### config.mk
export PLATFORM = ihp-sg13g2
export DESIGN_NAME = sample_source_flat
export DESIGN_NICKNAME = d
export VERILOG_FILES = /design/src/rtl/sume_pkg.sv /design/src/rtl/sample_source_if.sv /design/src/rtl/sample_lfsr.sv /design/src/rtl/sample_source.sv /design/src/flat_wrapper.sv
export SDC_FILE = /design/constraint.sdc
export NUM_CORES = 1
export LEC_CHECK = 0
export BUFFER_PORTS_ARGS = -buffer_cell sg13g2_buf_4
export CORE_AREA = 35 35 98 101
export CTS_CLUSTER_DIAMETER = 40
export DETAILED_ROUTE_END_ITERATION = 16
export DIE_AREA = 0 0 133 136
export GPL_ROUTABILITY_DRIVEN = 0
export PLACE_DENSITY = 0.8
export SLEW_MARGIN = 20
export SYNTH_ARGS = -nofsm -noshare
export SYNTH_HDL_FRONTEND = slang
export SYNTH_SLANG_ARGS = --single-unit
### constraint.sdc
create_clock -name clk -period 1.4 [get_ports clk]
set_input_delay 0.21 -clock clk [delete_from_list [all_inputs] [get_ports clk]]
set_output_delay 0.21 -clock clk [all_outputs]
set_load 0.02 [all_outputs]
### src/rtl/sume_pkg.sv
// Shared types and constants for the sample producer: FSM states, sample width, LFSR taps.
package sume_pkg;

    typedef enum logic [1:0] {
        IDLE   = 2'd0,
        STREAM = 2'd1,
        DONE   = 2'd2
    } src_state_t;

    localparam int SAMPLE_W = 4;

    // Right-shift Galois toggle mask for x^4 + x^3 + 1 (maximal length, period 15).
    localparam logic [3:0] LFSR_TAPS_4 = 4'b1100;

endpackage

### src/rtl/sample_source_if.sv
// Sample stream valid/ready bundle; the producer uses the master modport, the consumer the slave.
interface sample_source_if
    import sume_pkg::*;
#(
    parameter int WIDTH = SAMPLE_W
);

    logic [WIDTH-1:0] sample;
    logic             sample_valid;
    logic             sample_ready;

    modport master (
        output sample,
        output sample_valid,
        input  sample_ready
    );

    modport slave (
        input  sample,
        input  sample_valid,
        output sample_ready
    );

endinterface

### src/rtl/sample_lfsr.sv
// Combinational Galois LFSR advance plus seed-zero guard; only built when
// SAMPLE_SOURCE_LFSR_EN is defined.
`ifdef SAMPLE_SOURCE_LFSR_EN
module sample_lfsr
    import sume_pkg::*;
#(
    parameter int               WIDTH = SAMPLE_W,
    parameter logic [WIDTH-1:0] TAPS  = LFSR_TAPS_4
) (
    input  logic [WIDTH-1:0] cur_i,
    input  logic [WIDTH-1:0] seed_i,
    output logic [WIDTH-1:0] next_o,
    output logic [WIDTH-1:0] seed_o
);

    assign next_o = (cur_i >> 1) ^ (cur_i[0] ? TAPS : '0);

    // The all-zero state is a fixed point of the LFSR, so it can never be a seed.
    assign seed_o = (seed_i == '0) ? WIDTH'(1) : seed_i;

endmodule
`endif

### src/rtl/sample_source.sv
// Producer of a fixed-length sample run over a valid/ready interface.
// Defining SAMPLE_SOURCE_LFSR_EN adds a mode input selecting an LFSR sequence.
module sample_source
    import sume_pkg::*;
#(
    parameter int WIDTH       = SAMPLE_W,
    parameter int NUM_SAMPLES = 10,
    parameter int CNT_W       = 8
) (
    input  logic                 clk,
    input  logic                 reset,
    input  logic                 start,
    input  logic                 stop,
`ifdef SAMPLE_SOURCE_LFSR_EN
    input  logic                 mode,
`endif
    input  logic [WIDTH-1:0]     start_val,
    input  logic [WIDTH-1:0]     step,
    sample_source_if.master      src,
    output logic                 busy,
    output logic                 done,
    output logic [CNT_W-1:0]     beat_cnt
);

    localparam logic [CNT_W-1:0] LAST_BEAT = CNT_W'(NUM_SAMPLES - 1);

    src_state_t       state_q, state_d;
    logic [WIDTH-1:0] sample_q, sample_d;
    logic [WIDTH-1:0] step_q, step_d;
    logic             valid_q, valid_d;
    logic             busy_q, busy_d;
    logic             done_q, done_d;
    logic [CNT_W-1:0] cnt_q, cnt_d;
    logic [WIDTH-1:0] first_val;
    logic [WIDTH-1:0] next_val;
    logic             xfer;

`ifdef SAMPLE_SOURCE_LFSR_EN
    logic             mode_q;
    logic [WIDTH-1:0] lfsr_next;
    logic [WIDTH-1:0] lfsr_seed;

    sample_lfsr #(.WIDTH(WIDTH)) u_lfsr (
        .cur_i  (sample_q),
        .seed_i (start_val),
        .next_o (lfsr_next),
        .seed_o (lfsr_seed)
    );

    always_ff @(posedge clk or negedge reset) begin
        if (!reset) begin
            mode_q <= 1'b0;
        end else if (state_q == IDLE && start) begin
            mode_q <= mode;
        end
    end

    assign first_val = mode ? lfsr_seed : start_val;
    assign next_val  = mode_q ? lfsr_next : sample_q + step_q;
`else
    assign first_val = start_val;
    assign next_val  = sample_q + step_q;
`endif

    assign xfer = valid_q & src.sample_ready;

    always_ff @(posedge clk or negedge reset) begin
        if (!reset) begin
            state_q  <= IDLE;
            sample_q <= '0;
            step_q   <= '0;
            valid_q  <= 1'b0;
            busy_q   <= 1'b0;
            done_q   <= 1'b0;
            cnt_q    <= '0;
        end else begin
            state_q  <= state_d;
            sample_q <= sample_d;
            step_q   <= step_d;
            valid_q  <= valid_d;
            busy_q   <= busy_d;
            done_q   <= done_d;
            cnt_q    <= cnt_d;
        end
    end

    always_comb begin
        state_d  = state_q;
        sample_d = sample_q;
        step_d   = step_q;
        valid_d  = valid_q;
        busy_d   = busy_q;
        done_d   = 1'b0;
        cnt_d    = cnt_q;

        unique case (state_q)
            IDLE: begin
                if (start) begin
                    state_d  = STREAM;
                    sample_d = first_val;
                    step_d   = step;
                    valid_d  = 1'b1;
                    busy_d   = 1'b1;
                    cnt_d    = '0;
                end
            end
            STREAM: begin
                if (xfer) begin
                    cnt_d = cnt_q + CNT_W'(1);
                end
                // A beat accepted alongside stop still counts, but stop suppresses done.
                if (stop) begin
                    state_d = IDLE;
                    valid_d = 1'b0;
                    busy_d  = 1'b0;
                end else if (xfer) begin
                    if (cnt_q == LAST_BEAT) begin
                        state_d = DONE;
                        valid_d = 1'b0;
                        busy_d  = 1'b0;
                        done_d  = 1'b1;
                    end else begin
                        sample_d = next_val;
                    end
                end
            end
            DONE: begin
                state_d = IDLE;
            end
            default: begin
                state_d = IDLE;
            end
        endcase
    end

    assign src.sample       = sample_q;
    assign src.sample_valid = valid_q;
    assign busy             = busy_q;
    assign done             = done_q;
    assign beat_cnt         = cnt_q;

endmodule
### src/flat_wrapper.sv
// flat-port wrapper written by rule: the top's interface ports become plain ports
module sample_source_flat import sume_pkg::*;
#(
    parameter int WIDTH       = SAMPLE_W,
    parameter int NUM_SAMPLES = 10,
    parameter int CNT_W       = 8
)
  (clk, reset, start, stop, start_val, step, busy, done, beat_cnt, src_sample, src_sample_valid, src_sample_ready);
  sample_source_if #(.WIDTH(WIDTH)) src_i ();
  input  logic clk;
  input  logic reset;
  input  logic start;
  input  logic stop;
  input  logic [WIDTH-1:0] start_val;
  input  logic [WIDTH-1:0] step;
  output logic busy;
  output logic done;
  output logic [CNT_W-1:0] beat_cnt;
  output wire logic [$bits(src_i.sample)-1:0] src_sample;
  output wire logic [$bits(src_i.sample_valid)-1:0] src_sample_valid;
  input wire logic [$bits(src_i.sample_ready)-1:0] src_sample_ready;
  assign src_sample = src_i.sample;
  assign src_sample_valid = src_i.sample_valid;
  assign src_i.sample_ready = src_sample_ready;
  sample_source #(.WIDTH(WIDTH), .NUM_SAMPLES(NUM_SAMPLES), .CNT_W(CNT_W)) u_core (.clk(clk), .reset(reset), .start(start), .stop(stop), .start_val(start_val), .step(step), .src(src_i), .busy(busy), .done(done), .beat_cnt(beat_cnt));
endmodule
# Yosys cells after proc, flatten, opt, wreduce, memory -nomap -nowiden
# Cells that the tools add are included.
dict set report word_totals {
  elab_cells 46
  regBits 20
  out_inout_bits 15
  inputBits 13
}
dict set report op_classes {
  eq_ne 8
  n_addsub 2
  n_reduce_logical 7
  bitwise 1
  mux 22
}
# op count
set ops {}
lappend ops {{4-bit 2-to-1 mux} 4}
lappend ops {{8-bit 2-to-1 mux} 2}
lappend ops {{8-bit case mux with 2 select lines} 1}
lappend ops {{8-bit by 1-bit adder with 8-bit output, second input constant} 1}
lappend ops {{8-bit by 4-bit == test with 1-bit output, second input constant} 1}
lappend ops {{1-bit 2-to-1 mux} 8}
lappend ops {{2-bit 2-to-1 mux} 4}
lappend ops {{4-bit case mux with 2 select lines} 1}
lappend ops {{2-bit inequality test, second input constant} 3}
lappend ops {{3-bit by 2-bit inequality test with 1-bit output, second input constant} 2}
lappend ops {{3-bit AND reduction} 2}
lappend ops {{5-bit AND reduction} 1}
lappend ops {{4-bit adder} 1}
lappend ops {{2-bit case mux with 2 select lines} 1}
lappend ops {{4-bit AND reduction} 1}
lappend ops {{2-bit by 1-bit == test with 1-bit output, second input constant} 1}
lappend ops {{2-bit logical NOT} 1}
lappend ops {{2-bit by 1-bit inequality test with 1-bit output, second input constant} 1}
lappend ops {{1-bit case mux with 2 select lines} 1}
lappend ops {{2-bit AND reduction} 1}
lappend ops {{2-bit nonzero test} 1}
lappend ops {{1-bit AND} 1}

# Longest topological paths before layout
# Gate-level depths: netlist of the first run.
dict set report depth {
  ltp_word 5
  mapped_depth 6
  depth_no_buf 5
}

# Least setup slack after synthesis of the first run
# OpenSTA, ideal clock, no wires.
dict set report synth_path {
  kind {register to register}
  start {reg u_core.cnt_q[4] (netlist: u_core.beat_cnt[4])}
  end {reg u_core.busy_q (netlist: u_core.busy)}
  required_time_ps 1265
  setup_time_ps 135
  n_path_buf 0
  period_less_slack_ps 995
  t_arrival_ps 861
  setup_slack_ps 405
  stages_incl_launch_ff 6
  path_cell_list {dfrbpq_1 -> nor4_2 -> nand4_1 -> or2_1 -> nand2b_1 -> a22oi_1}
}
dict set report synth_via {
  elab_chain_len 3
}
# element line
set synth_lines {}
lappend synth_lines {{start, declared} sample_source.sv:33} ;# logic [CNT_W-1:0] cnt_q, cnt_d;
lappend synth_lines {{start signal, assigned} sample_source.sv:83} ;# cnt_q <= cnt_d;
lappend synth_lines {{8-bit by 4-bit == test with 1-bit output} sample_source.sv:117} ;# if (cnt_q == LAST_BEAT) begin
lappend synth_lines {{3-bit by 2-bit inequality test with 1-bit output (no line)} --}
lappend synth_lines {{4-bit AND reduction (no line)} --}
lappend synth_lines {{end signal, assigned} sample_source.sv:81} ;# busy_q <= busy_d;
lappend synth_lines {{end, declared} sample_source.sv:31} ;# logic busy_q, busy_d;
# No other way between the ends.
# A chain may end at the register's enable or synchronous reset.

# Final worst setup path of the first run
dict set report layout_path {
  start {reg u_core.cnt_q[5] (netlist: u_core.beat_cnt[5])}
  end {reg u_core.sample_q[2] (netlist: u_core.src.sample[2])}
}
dict set report layout_via {
  elab_chain_len 3
}
# element line
set layout_lines {}
lappend layout_lines {{8-bit by 4-bit == test with 1-bit output} sample_source.sv:117}
lappend layout_lines {{2-bit inequality test (no line)} --}
lappend layout_lines {{5-bit AND reduction (no line)} --}
lappend layout_lines {{end signal, assigned} sample_source.sv:78} ;# sample_q <= sample_d;
lappend layout_lines {{end, declared} sample_source.sv:28} ;# logic [WIDTH-1:0] sample_q, sample_d;
# No other way between the ends.

==> run summary, run 1 <==
Status: finished clean
Layout Skew: 0.003751 ns
Worst stage delay on the critical path: 0.24 ns
Most common cell after layout, fill and taps aside: buf_4
FF-to-FF End: u_core.src.sample[2]
Synthesized area: 1923 µm²
Die height: 136 µm
Remaining DRCs: 0
Core Rows: 16
Yosys Warn Count: 1
Routed WL per cell: 29.28 µm
Synth top area share: 50.95%
CP startpoint kind: register
Vias per cell: 6.292
Hold_sp: step[2]
Num tapcells: 0
Die width: 133 µm
Die area: 18,090 µm²
Post-synthesis sequential area ratio: 50.95%
Worst setup path class: register to register
Reg2reg start: u_core.beat_cnt[5]
Worst EP arrival: 1.17 ns
Vias in the first global route: 903
Number of max-cap violations: 0
Fmax achieved: 919.1 MHz
CTS tree: done
Setup WS post-layout: 0.3120 ns
Max-fanout violation count: 0
Cell taking the most area after synthesis: dfrbpq_1
Crit Path Max Fanout: 5
Post-Syn Nets: 123
Final setup TNS: 0 ns
Detailed Route WL: 4.216 mm
1st-iter DRT viols: 55
Port bufs: 27
Hold Crit Class: input pin to register
Clock sinks: 20
Reg2reg path depth: 5
Relative slew slack: 89.46%
R2r setup slk: 0.31 ns
Worst slew pin tran: 0.2642 ns
Clock slew at reported path FFs: 0.06 ns
Mapped Cells: 110
Post-CTS resize count: 0
Worst setup path start: u_core.beat_cnt[5]
DP HPWL: 3.435 mm
Root Driver: buf_2
TritonCTS buffer count: 5
Share of cells above drive strength 1: 25.69%
Hold slack final: 0.1895 ns
Most frequent cells in the layout: buf_4 (27), dfrbpq_1 (20), nor2_1 (14)
Antenna violations before repair: 0
Slowest-stage cell, CP: dfrbpq_1
Gr usage total: 3.199%
Setup bufs post-CTS: 0
Final Hold Vio Count: 0
Syn Area/Cell: 17.48 µm²
Clock latency on the worst-skew pair: 0.20 ns
Ant. Diodes: 0
Slew Limit Fails: 0
Min cycle time layout: 1.088 ns
DR pass1 iterations: 4
#FFs+latches synth: 20
Core Box Area: 3803 µm²
Fin nets: 159
Max VDD drop: 12.46 mV
Grt ovf: 0
Final setup viols: 0
CTS Hold Bufs: 0
# IOs: 28
ANT nets after route: 0
CP Data Required Time: 1.48 ns
Htree depth: 2
Setup crit end kind: register
DP Worst Slack: 0.3174 ns
Leakage: 103.4 nW
Tcrit/Tclk final: 77.71%
Fin util: 62.21%
Area Growth Syn to Fin: 23.02%
Cell variety after synth: 27
Top post-synthesis cells by area: dfrbpq_1 (51%), nor2_1 (5.3%), xor2_1 (4.5%)
Largest net degree at the start of global routing: 9
Total power: 0.001722 W
Initial Utilization: 50.57%
Power Density: 727.6 nW/µm²
Clock buffer depth: 2
Global-route wire length before repair: 6.199 mm
Critical path, cell by cell: nor4_2 > nand4_1 > a21oi_2 > a21o_1 > a22oi_1
Vias: 906
RSZ-0062 raised after global routing: false
Setup crit end: u_core.src.sample[2]
[cell usage after synthesis (all sizes together)]
master and instances:
o21ai 6, nor4 1, nor3 2, a21o 4, nand3b 1, nand2b 6
a21oi 4, and3 3, dfrbpq 20, and2 1, nand4 4, inv 6
nand3 3, nand2 6, nor2 14, xor2 6, nor2b 4, or2 2
a22oi 4, mux2 4, buf 3, or3 1, a221oi 2, xnor2 3
[registers in the layout, indices dropped and copies added (netlist names)]
name               cells
u_core.state_q         2
u_core.beat_cnt        8
u_core.step_q          4
u_core.done            1
u_core.busy            1
u_core.src.sample      4
[where the power goes]
part,switching (W),internal [W],total [W]
clock network,0.000125,0.0000711,0.000196
logic,0.000250,0.000244,0.000495
registers,0.0000956,0.000935,0.00103
total,0.000471,0.00125,0.00172
[worst min path at each step]
stage | end | cells past startpoint
floorplan | u_core.beat_cnt[0] | 0
global placement | u_core.src.sample[0] | 2
detailed placement | u_core.beat_cnt[0] | 2
CTS | u_core.step_q[2] | 2
global route | u_core.beat_cnt[4] | 1
finish | u_core.step_q[2] | 2
[per-layer routing]
layer | vias to the layer above | track usage, % | routed length, µm
Metal3 | 24 | 5.081 | 1860
Metal4 | 0 | 0 | 120
Metal1 | 462 | - | -
Metal5 | - | 0 | 0
Metal2 | 420 | 8.063 | 2235
[cell families after synthesis]
kind of cell	after synthesis	share of synthesized area, %
buffers and inverters	9	3.302
xor gates and xnor gates	9	6.793
muxes	4	3.774
AOI/OAI and AO/OA	20	11.69
and+or+nand+nor	48	23.49
DFF	20	50.95
[cell type report]
type | instances | area, µm²
flip-flops and latches | 20 | 979.8
fillers | 205 | 1437
clock buffers | 5 | 45.36
inverters | 6 | 32.66
multi-input cells | 81 | 880.0
repair buffers | 32 | 428.2
[metrics by stage]
stage | instance area (µm²) | std cells
after floorplan | 1923 | 110
after global placement | 2321 | 139
after detailed placement | 2321 | 139
after CTS | 2366 | 144
after global routing | 2366 | 144
final | 2366 | 144
[worst max-delay path, delay by kind of cell (launching register included)]
| kind | cells | cell delay, ns |
|---|---|---|
| DFF | 1 | 0.24 |
| and+or+nand+nor | 2 | 0.40 |
| AOI/OAI and AO/OA | 3 | 0.32 |
Power figures use the tool's default switching activity.
==> run 2, diff against run 1 <==
--- a/config.mk
+++ b/config.mk
@@ -6,12 +6,12 @@
 export NUM_CORES = 1
 export LEC_CHECK = 0
 export BUFFER_PORTS_ARGS = -buffer_cell sg13g2_buf_4
-export CORE_AREA = 35 35 98 101
+export CORE_AREA = 35 35 100 103
 export CTS_CLUSTER_DIAMETER = 40
 export DETAILED_ROUTE_END_ITERATION = 16
-export DIE_AREA = 0 0 133 136
+export DIE_AREA = 0 0 135 138
 export GPL_ROUTABILITY_DRIVEN = 0
-export PLACE_DENSITY = 0.8
+export PLACE_DENSITY = 0.79
 export SLEW_MARGIN = 20
 export SYNTH_ARGS = -nofsm -noshare
 export SYNTH_HDL_FRONTEND = slang
==> constraint.sdc (replaced) <==
create_clock -name clk -period 0.9 [get_ports clk]
set_input_delay 0.135 -clock clk [delete_from_list [all_inputs] [get_ports clk]]
set_output_delay 0.135 -clock clk [all_outputs]
set_load 0.02 [all_outputs]
==> run summary, run 2 (synthesis gave the netlist of run 1 again) <==
Status: complete, but fails checks
Violated checks: negative setup slack
Slowest-stage cell, CP: dfrbpq_2
Initial Utilization: 46.19%
Setup crit end kind: register
Relative slew slack: 91.30%
Final setup TNS: -0.5717 ns
Critical path, cell by cell: a21o_1 > a221oi_1 > o21ai_1 > a221oi_1 > nand3b_1
RSZ-0062 raised after global routing: true
Clock latency on the worst-skew pair: 0.19 ns
Share of cells above drive strength 1: 32.57%
Fin util: 64.01%
Metal4 WL: 60 µm
Core Box Area: 4164 µm²
# IOs: 28
Clock slew at reported path FFs: 0.06 ns
Fin nets: 187
Worst EP arrival: 1.08 ns
Antenna violations before repair: 0
Grt ovf: 0
Largest register FFs: 8
Clock sinks: 20
Htree depth: 2
Hold Crit Class: input pin to register
Vias per cell: 5.514
Remaining DRCs: 0
ANT nets after route: 0
Global-route wire length before repair: 6.472 mm
Num tapcells: 0
Most frequent cells in the layout: buf_1 (28), buf_4 (28), nor2_1 (14)
Largest net degree at the start of global routing: 9
Die area: 18,630 µm²
Slew Limit Fails: 0
Die width: 135 µm
Max VDD drop: 15.15 mV
1st-iter DRT viols: 57
Die height: 138 µm
Worst Hold Depth: 2
CP Data Required Time: 0.97 ns
DRT Metal2 WL: 2.503 mm
Crit Path Max Fanout: 4
Root Driver: buf_2
Ant. Diodes: 0
Final Hold Vio Count: 0
CTS tree: done
DP HPWL: 3.610 mm
Routed WL per cell: 25.54 µm
Area Growth Syn to Fin: 38.58%
Worst slew pin tran: 0.2183 ns
Vias: 965
Metal3 wire length: 1.906 mm
Layout Skew: 0.003087 ns
Final Cell Area: 2665 µm²
Worst setup path class: register to register
CP startpoint kind: register
Crit path top cell by count: a221oi_1
Number of max-cap violations: 0
Power Density: 1082 nW/µm²
Core Rows: 17
Reg2reg path depth: 5
Hold slack final: 0.1318 ns
Setup WS post-layout: -0.1061 ns
Min cycle time layout: 1.006 ns
Worst stage delay on the critical path: 0.21 ns
Tcrit/Tclk final: 111.8%
Final setup viols: 17
Detailed Route WL: 4.470 mm
Port bufs: 27
DP Worst Slack: -0.06994 ns
Placed cell area: 2515 µm²
DR pass1 iterations: 4
Max-fanout violation count: 0
Leakage: 113.1 nW
TritonCTS buffer count: 5
Vias in the first global route: 986
Fmax achieved: 994.0 MHz
Clock buffer depth: 2
Gr usage total: 3.153%
[run 2: cell types whose count changed in the layout (fill, tap and decap cells not counted), sizes merged]
cell	before	now
buf	37	68
[run 2: worst max-delay path: cells and delay by family, from the launching register on]
kind | cells | cell delay (ns)
AO/OA/AOI/OAI | 4 | 0.57
flip-flops | 1 | 0.21
AND/OR/NAND/NOR | 1 | 0.11
[run 2: power by group]
group / internal [W] / switching, W
registers: 0.00148 / 0.000100
clock network: 0.000148 / 0.000186
logic: 0.000488 / 0.000486
[run 2: worst paths after layout]
check	startpoint	endpoint	slack (ns)
max reg2reg	u_core.src.sample[0]	u_core.src.sample[3]	-0.11
max	u_core.src.sample[0]	u_core.src.sample[3]	-0.11
max in group asynchronous	reset	u_core.step_q[1]	0.51
min	step[2]	u_core.step_q[2]	0.13
min in group asynchronous	reset	u_core.step_q[3]	0.16
min reg2reg	u_core.step_q[2]	u_core.step_q[2]	0.37
[run 2: layout make-up]
| class | instances | area [µm²] |
|---|---|---|
| fill | 212 | 1499 |
| sequential | 20 | 997.9 |
| inverter | 6 | 32.66 |
| clock buffer | 8 | 67.13 |
| multi-input combinational | 81 | 887.2 |
| timing repair buffer | 60 | 680.4 |
[run 2: metal layers]
metal	up-vias	share of wire (%)	GRT usage, %
Metal4	0	1.3	0
Metal2	423	56	7.627
Metal5	-	0	0
Metal1	525	-	-
Metal3	17	43	5.193
[run 2: per-stage QoR]
step | total power (W) | instances
floorplan | 0.002065 | 110
global placement | 0.002483 | 162
detailed placement | 0.002525 | 162
CTS | 0.002885 | 171
global route | 0.003023 | 175
finish | 0.002885 | 175
[run 2: what timing repair did]
| item | 4_1_cts | 5_1_grt |
|---|---|---|
| endpoints found under the setup margin | 14 | 19 |
| gates resized for setup | 6 | 4 |
| setup buffers | 1 | 4 |
| pin swaps | 7 | 3 |
| hold buffers | 0 | 0 |
==> run 3, diff against run 2 <==
--- a/config.mk
+++ b/config.mk
@@ -12,6 +12,7 @@
 export DIE_AREA = 0 0 135 138
 export GPL_ROUTABILITY_DRIVEN = 0
 export PLACE_DENSITY = 0.79
+export SKIP_LAST_GASP = 1
 export SLEW_MARGIN = 20
 export SYNTH_ARGS = -nofsm -noshare
 export SYNTH_HDL_FRONTEND = slang
==> run summary, run 3 (synthesis gave the netlist of run 1 again) <==
Status: complete, but fails checks
Violated checks: negative setup slack
Fill count: 213
ANT nets after route: 0
Slew Limit Fails: 0
Routed WL per cell: 25.42 µm
Placed cell count: 162
Relative slew slack: 91.31%
Die width: 135 µm
Fmax achieved: 994.5 MHz
Root Driver: buf_2
Internal Power: 0.002104 W
Setup crit end kind: register
Worst EP arrival: 1.08 ns
RSZ-0062 raised after global routing: true
Power Density: 1087 nW/µm²
CTS tree: done
1st-iter DRT viols: 40
CP Data Required Time: 0.97 ns
Hold Crit Class: input pin to register
Tcrit/Tclk final: 111.7%
Crit Path Max Fanout: 4
Core Box Area: 4164 µm²
Crit path max-delay family: compound AO/OA/AOI/OAI gates
Area occupied by multi-input gates: 887.2 µm²
DP HPWL: 3.610 mm
Sw Ratio: 26.86%
Comb power frac: 33.5%
Worst setup path class: register to register
Switching pwr: 0.0007727 W
Final Hold Vio Count: 0
Leakage: 113.9 nW
Num tapcells: 0
Port bufs: 27
Slowest-stage cell, CP: dfrbpq_2
Vias in the first global route: 986
Die height: 138 µm
Crit path top cell by count: a221oi_1
Initial Utilization: 46.19%
Worst slew pin tran: 0.2178 ns
DR pass1 iterations: 4
Gr usage total: 3.153%
Clock latency on the worst-skew pair: 0.19 ns
Cell Count, Final, Fillers Out: 175
Critical path, cell by cell: a21o_1 > a221oi_1 > o21ai_1 > a221oi_1 > nand3b_1
Register Area: 997.9 µm²
Ant. Diodes: 0
Layout Skew: 0.003094 ns
Seq pwr share: 54.9%
Fin util: 63.57%
CP startpoint kind: register
Vias: 977
Grt ovf: 0
Htree depth: 2
Final setup viols: 18
Clock slew at reported path FFs: 0.06 ns
TritonCTS buffer count: 5
Largest net degree at the start of global routing: 9
Min cycle time layout: 1.006 ns
Remaining DRCs: 0
Global-route wire length before repair: 6.472 mm
Fin nets: 187
Clock sinks: 20
Worst path bufs/invs: 0
Max-fanout violation count: 0
Core Rows: 17
Setup WS post-layout: -0.1056 ns
Most common cell after layout, fill and taps aside: buf_1
Detailed Route WL: 4.448 mm
Antenna violations before repair: 0
Worst stage delay on the critical path: 0.21 ns
Clk pwr share: 11.7%
Share of cells above drive strength 1: 31.43%
Most frequent cells in the layout: buf_1 (30), buf_4 (28), nor2_1 (14)
# IOs: 28
Area Growth Syn to Fin: 37.64%
Number of max-cap violations: 0
Clock buffer depth: 2
Die area: 18,630 µm²
DP Worst Slack: -0.06994 ns
Max VDD drop: 15.18 mV
Vias per cell: 5.583
Largest register FFs: 8
## run 3: cell types whose count changed in the layout (fill, tap and decap cells not counted)
cell	before	now
buf_2	10	9
buf_8	2	1
buf_1	28	30
## run 3: cell type report
cell class | instances | share of cell area (%)
Clock buffer | 8 | 2.536
Inverter | 6 | 1.234
Multi-Input combinational cell | 81 | 33.52
Sequential cell | 20 | 37.70
Timing Repair Buffer | 60 | 25.02
## run 3: through the flow
| step | total power [W] | setup TNS, ns | instance area, µm² | hold WS [ns] |
|---|---|---|---|---|
| final | 0.002877 | -0.6274 | 2647 | 0.1288 |
| after global routing | 0.003014 | -1.534 | 2647 | 0.1089 |
| after CTS | 0.002885 | -0.4522 | 2616 | 0.1215 |
| after detailed placement | 0.002525 | -0.4669 | 2515 | 0.3309 |
| after global placement | 0.002483 | -0.08271 | 2515 | 0.3287 |
| after floorplan | 0.002065 | -0.1338 | 1940 | 0.2320 |
## run 3: per-layer routing
metal   up-vias  GRT usage, %  wire length, µm
Metal1      526             -                -
Metal2      427         7.627             2432
Metal3       24         5.193             1932
Metal4        0             0               83
Metal5        -             0                0
## run 3: repair_timing
| action | in CTS | in global routing |
|---|---|---|
| hold buffers | 0 | 0 |
| gates resized for setup | 6 | 1 |
| setup buffers | 1 | 4 |
| setup endpoints to repair | 14 | 19 |
| pin swaps | 7 | 3 |
## run 3: final timing paths
| path | from | to | slack (ns) | cells after the start |
|---|---|---|---|---|
| worst max-delay path | u_core.src.sample[0] | u_core.src.sample[3] | -0.11 | 5 |
| worst min-delay path | step[2] | u_core.step_q[2] | 0.13 | 2 |
| worst max register to register | u_core.src.sample[0] | u_core.src.sample[3] | -0.11 | 5 |
| worst min register to register | u_core.step_q[2] | u_core.step_q[2] | 0.36 | 1 |
| max in group asynchronous | reset | u_core.step_q[1] | 0.51 | 2 |
| min in group asynchronous | reset | u_core.step_q[3] | 0.16 | 1 |
## run 3: power groups by stage
| stage | Clock [W] | Combinational, W | Sequential [W] |
|---|---|---|---|
| after global placement | 0 | 0.000900 | 0.00158 |
| after global routing | 0.000381 | 0.00104 | 0.00159 |
| final | 0.000336 | 0.000962 | 0.00158 |
| after CTS | 0.000346 | 0.000962 | 0.00158 |
| after detailed placement | 0 | 0.000929 | 0.00160 |
| after floorplan | 0 | 0.000380 | 0.00169 |
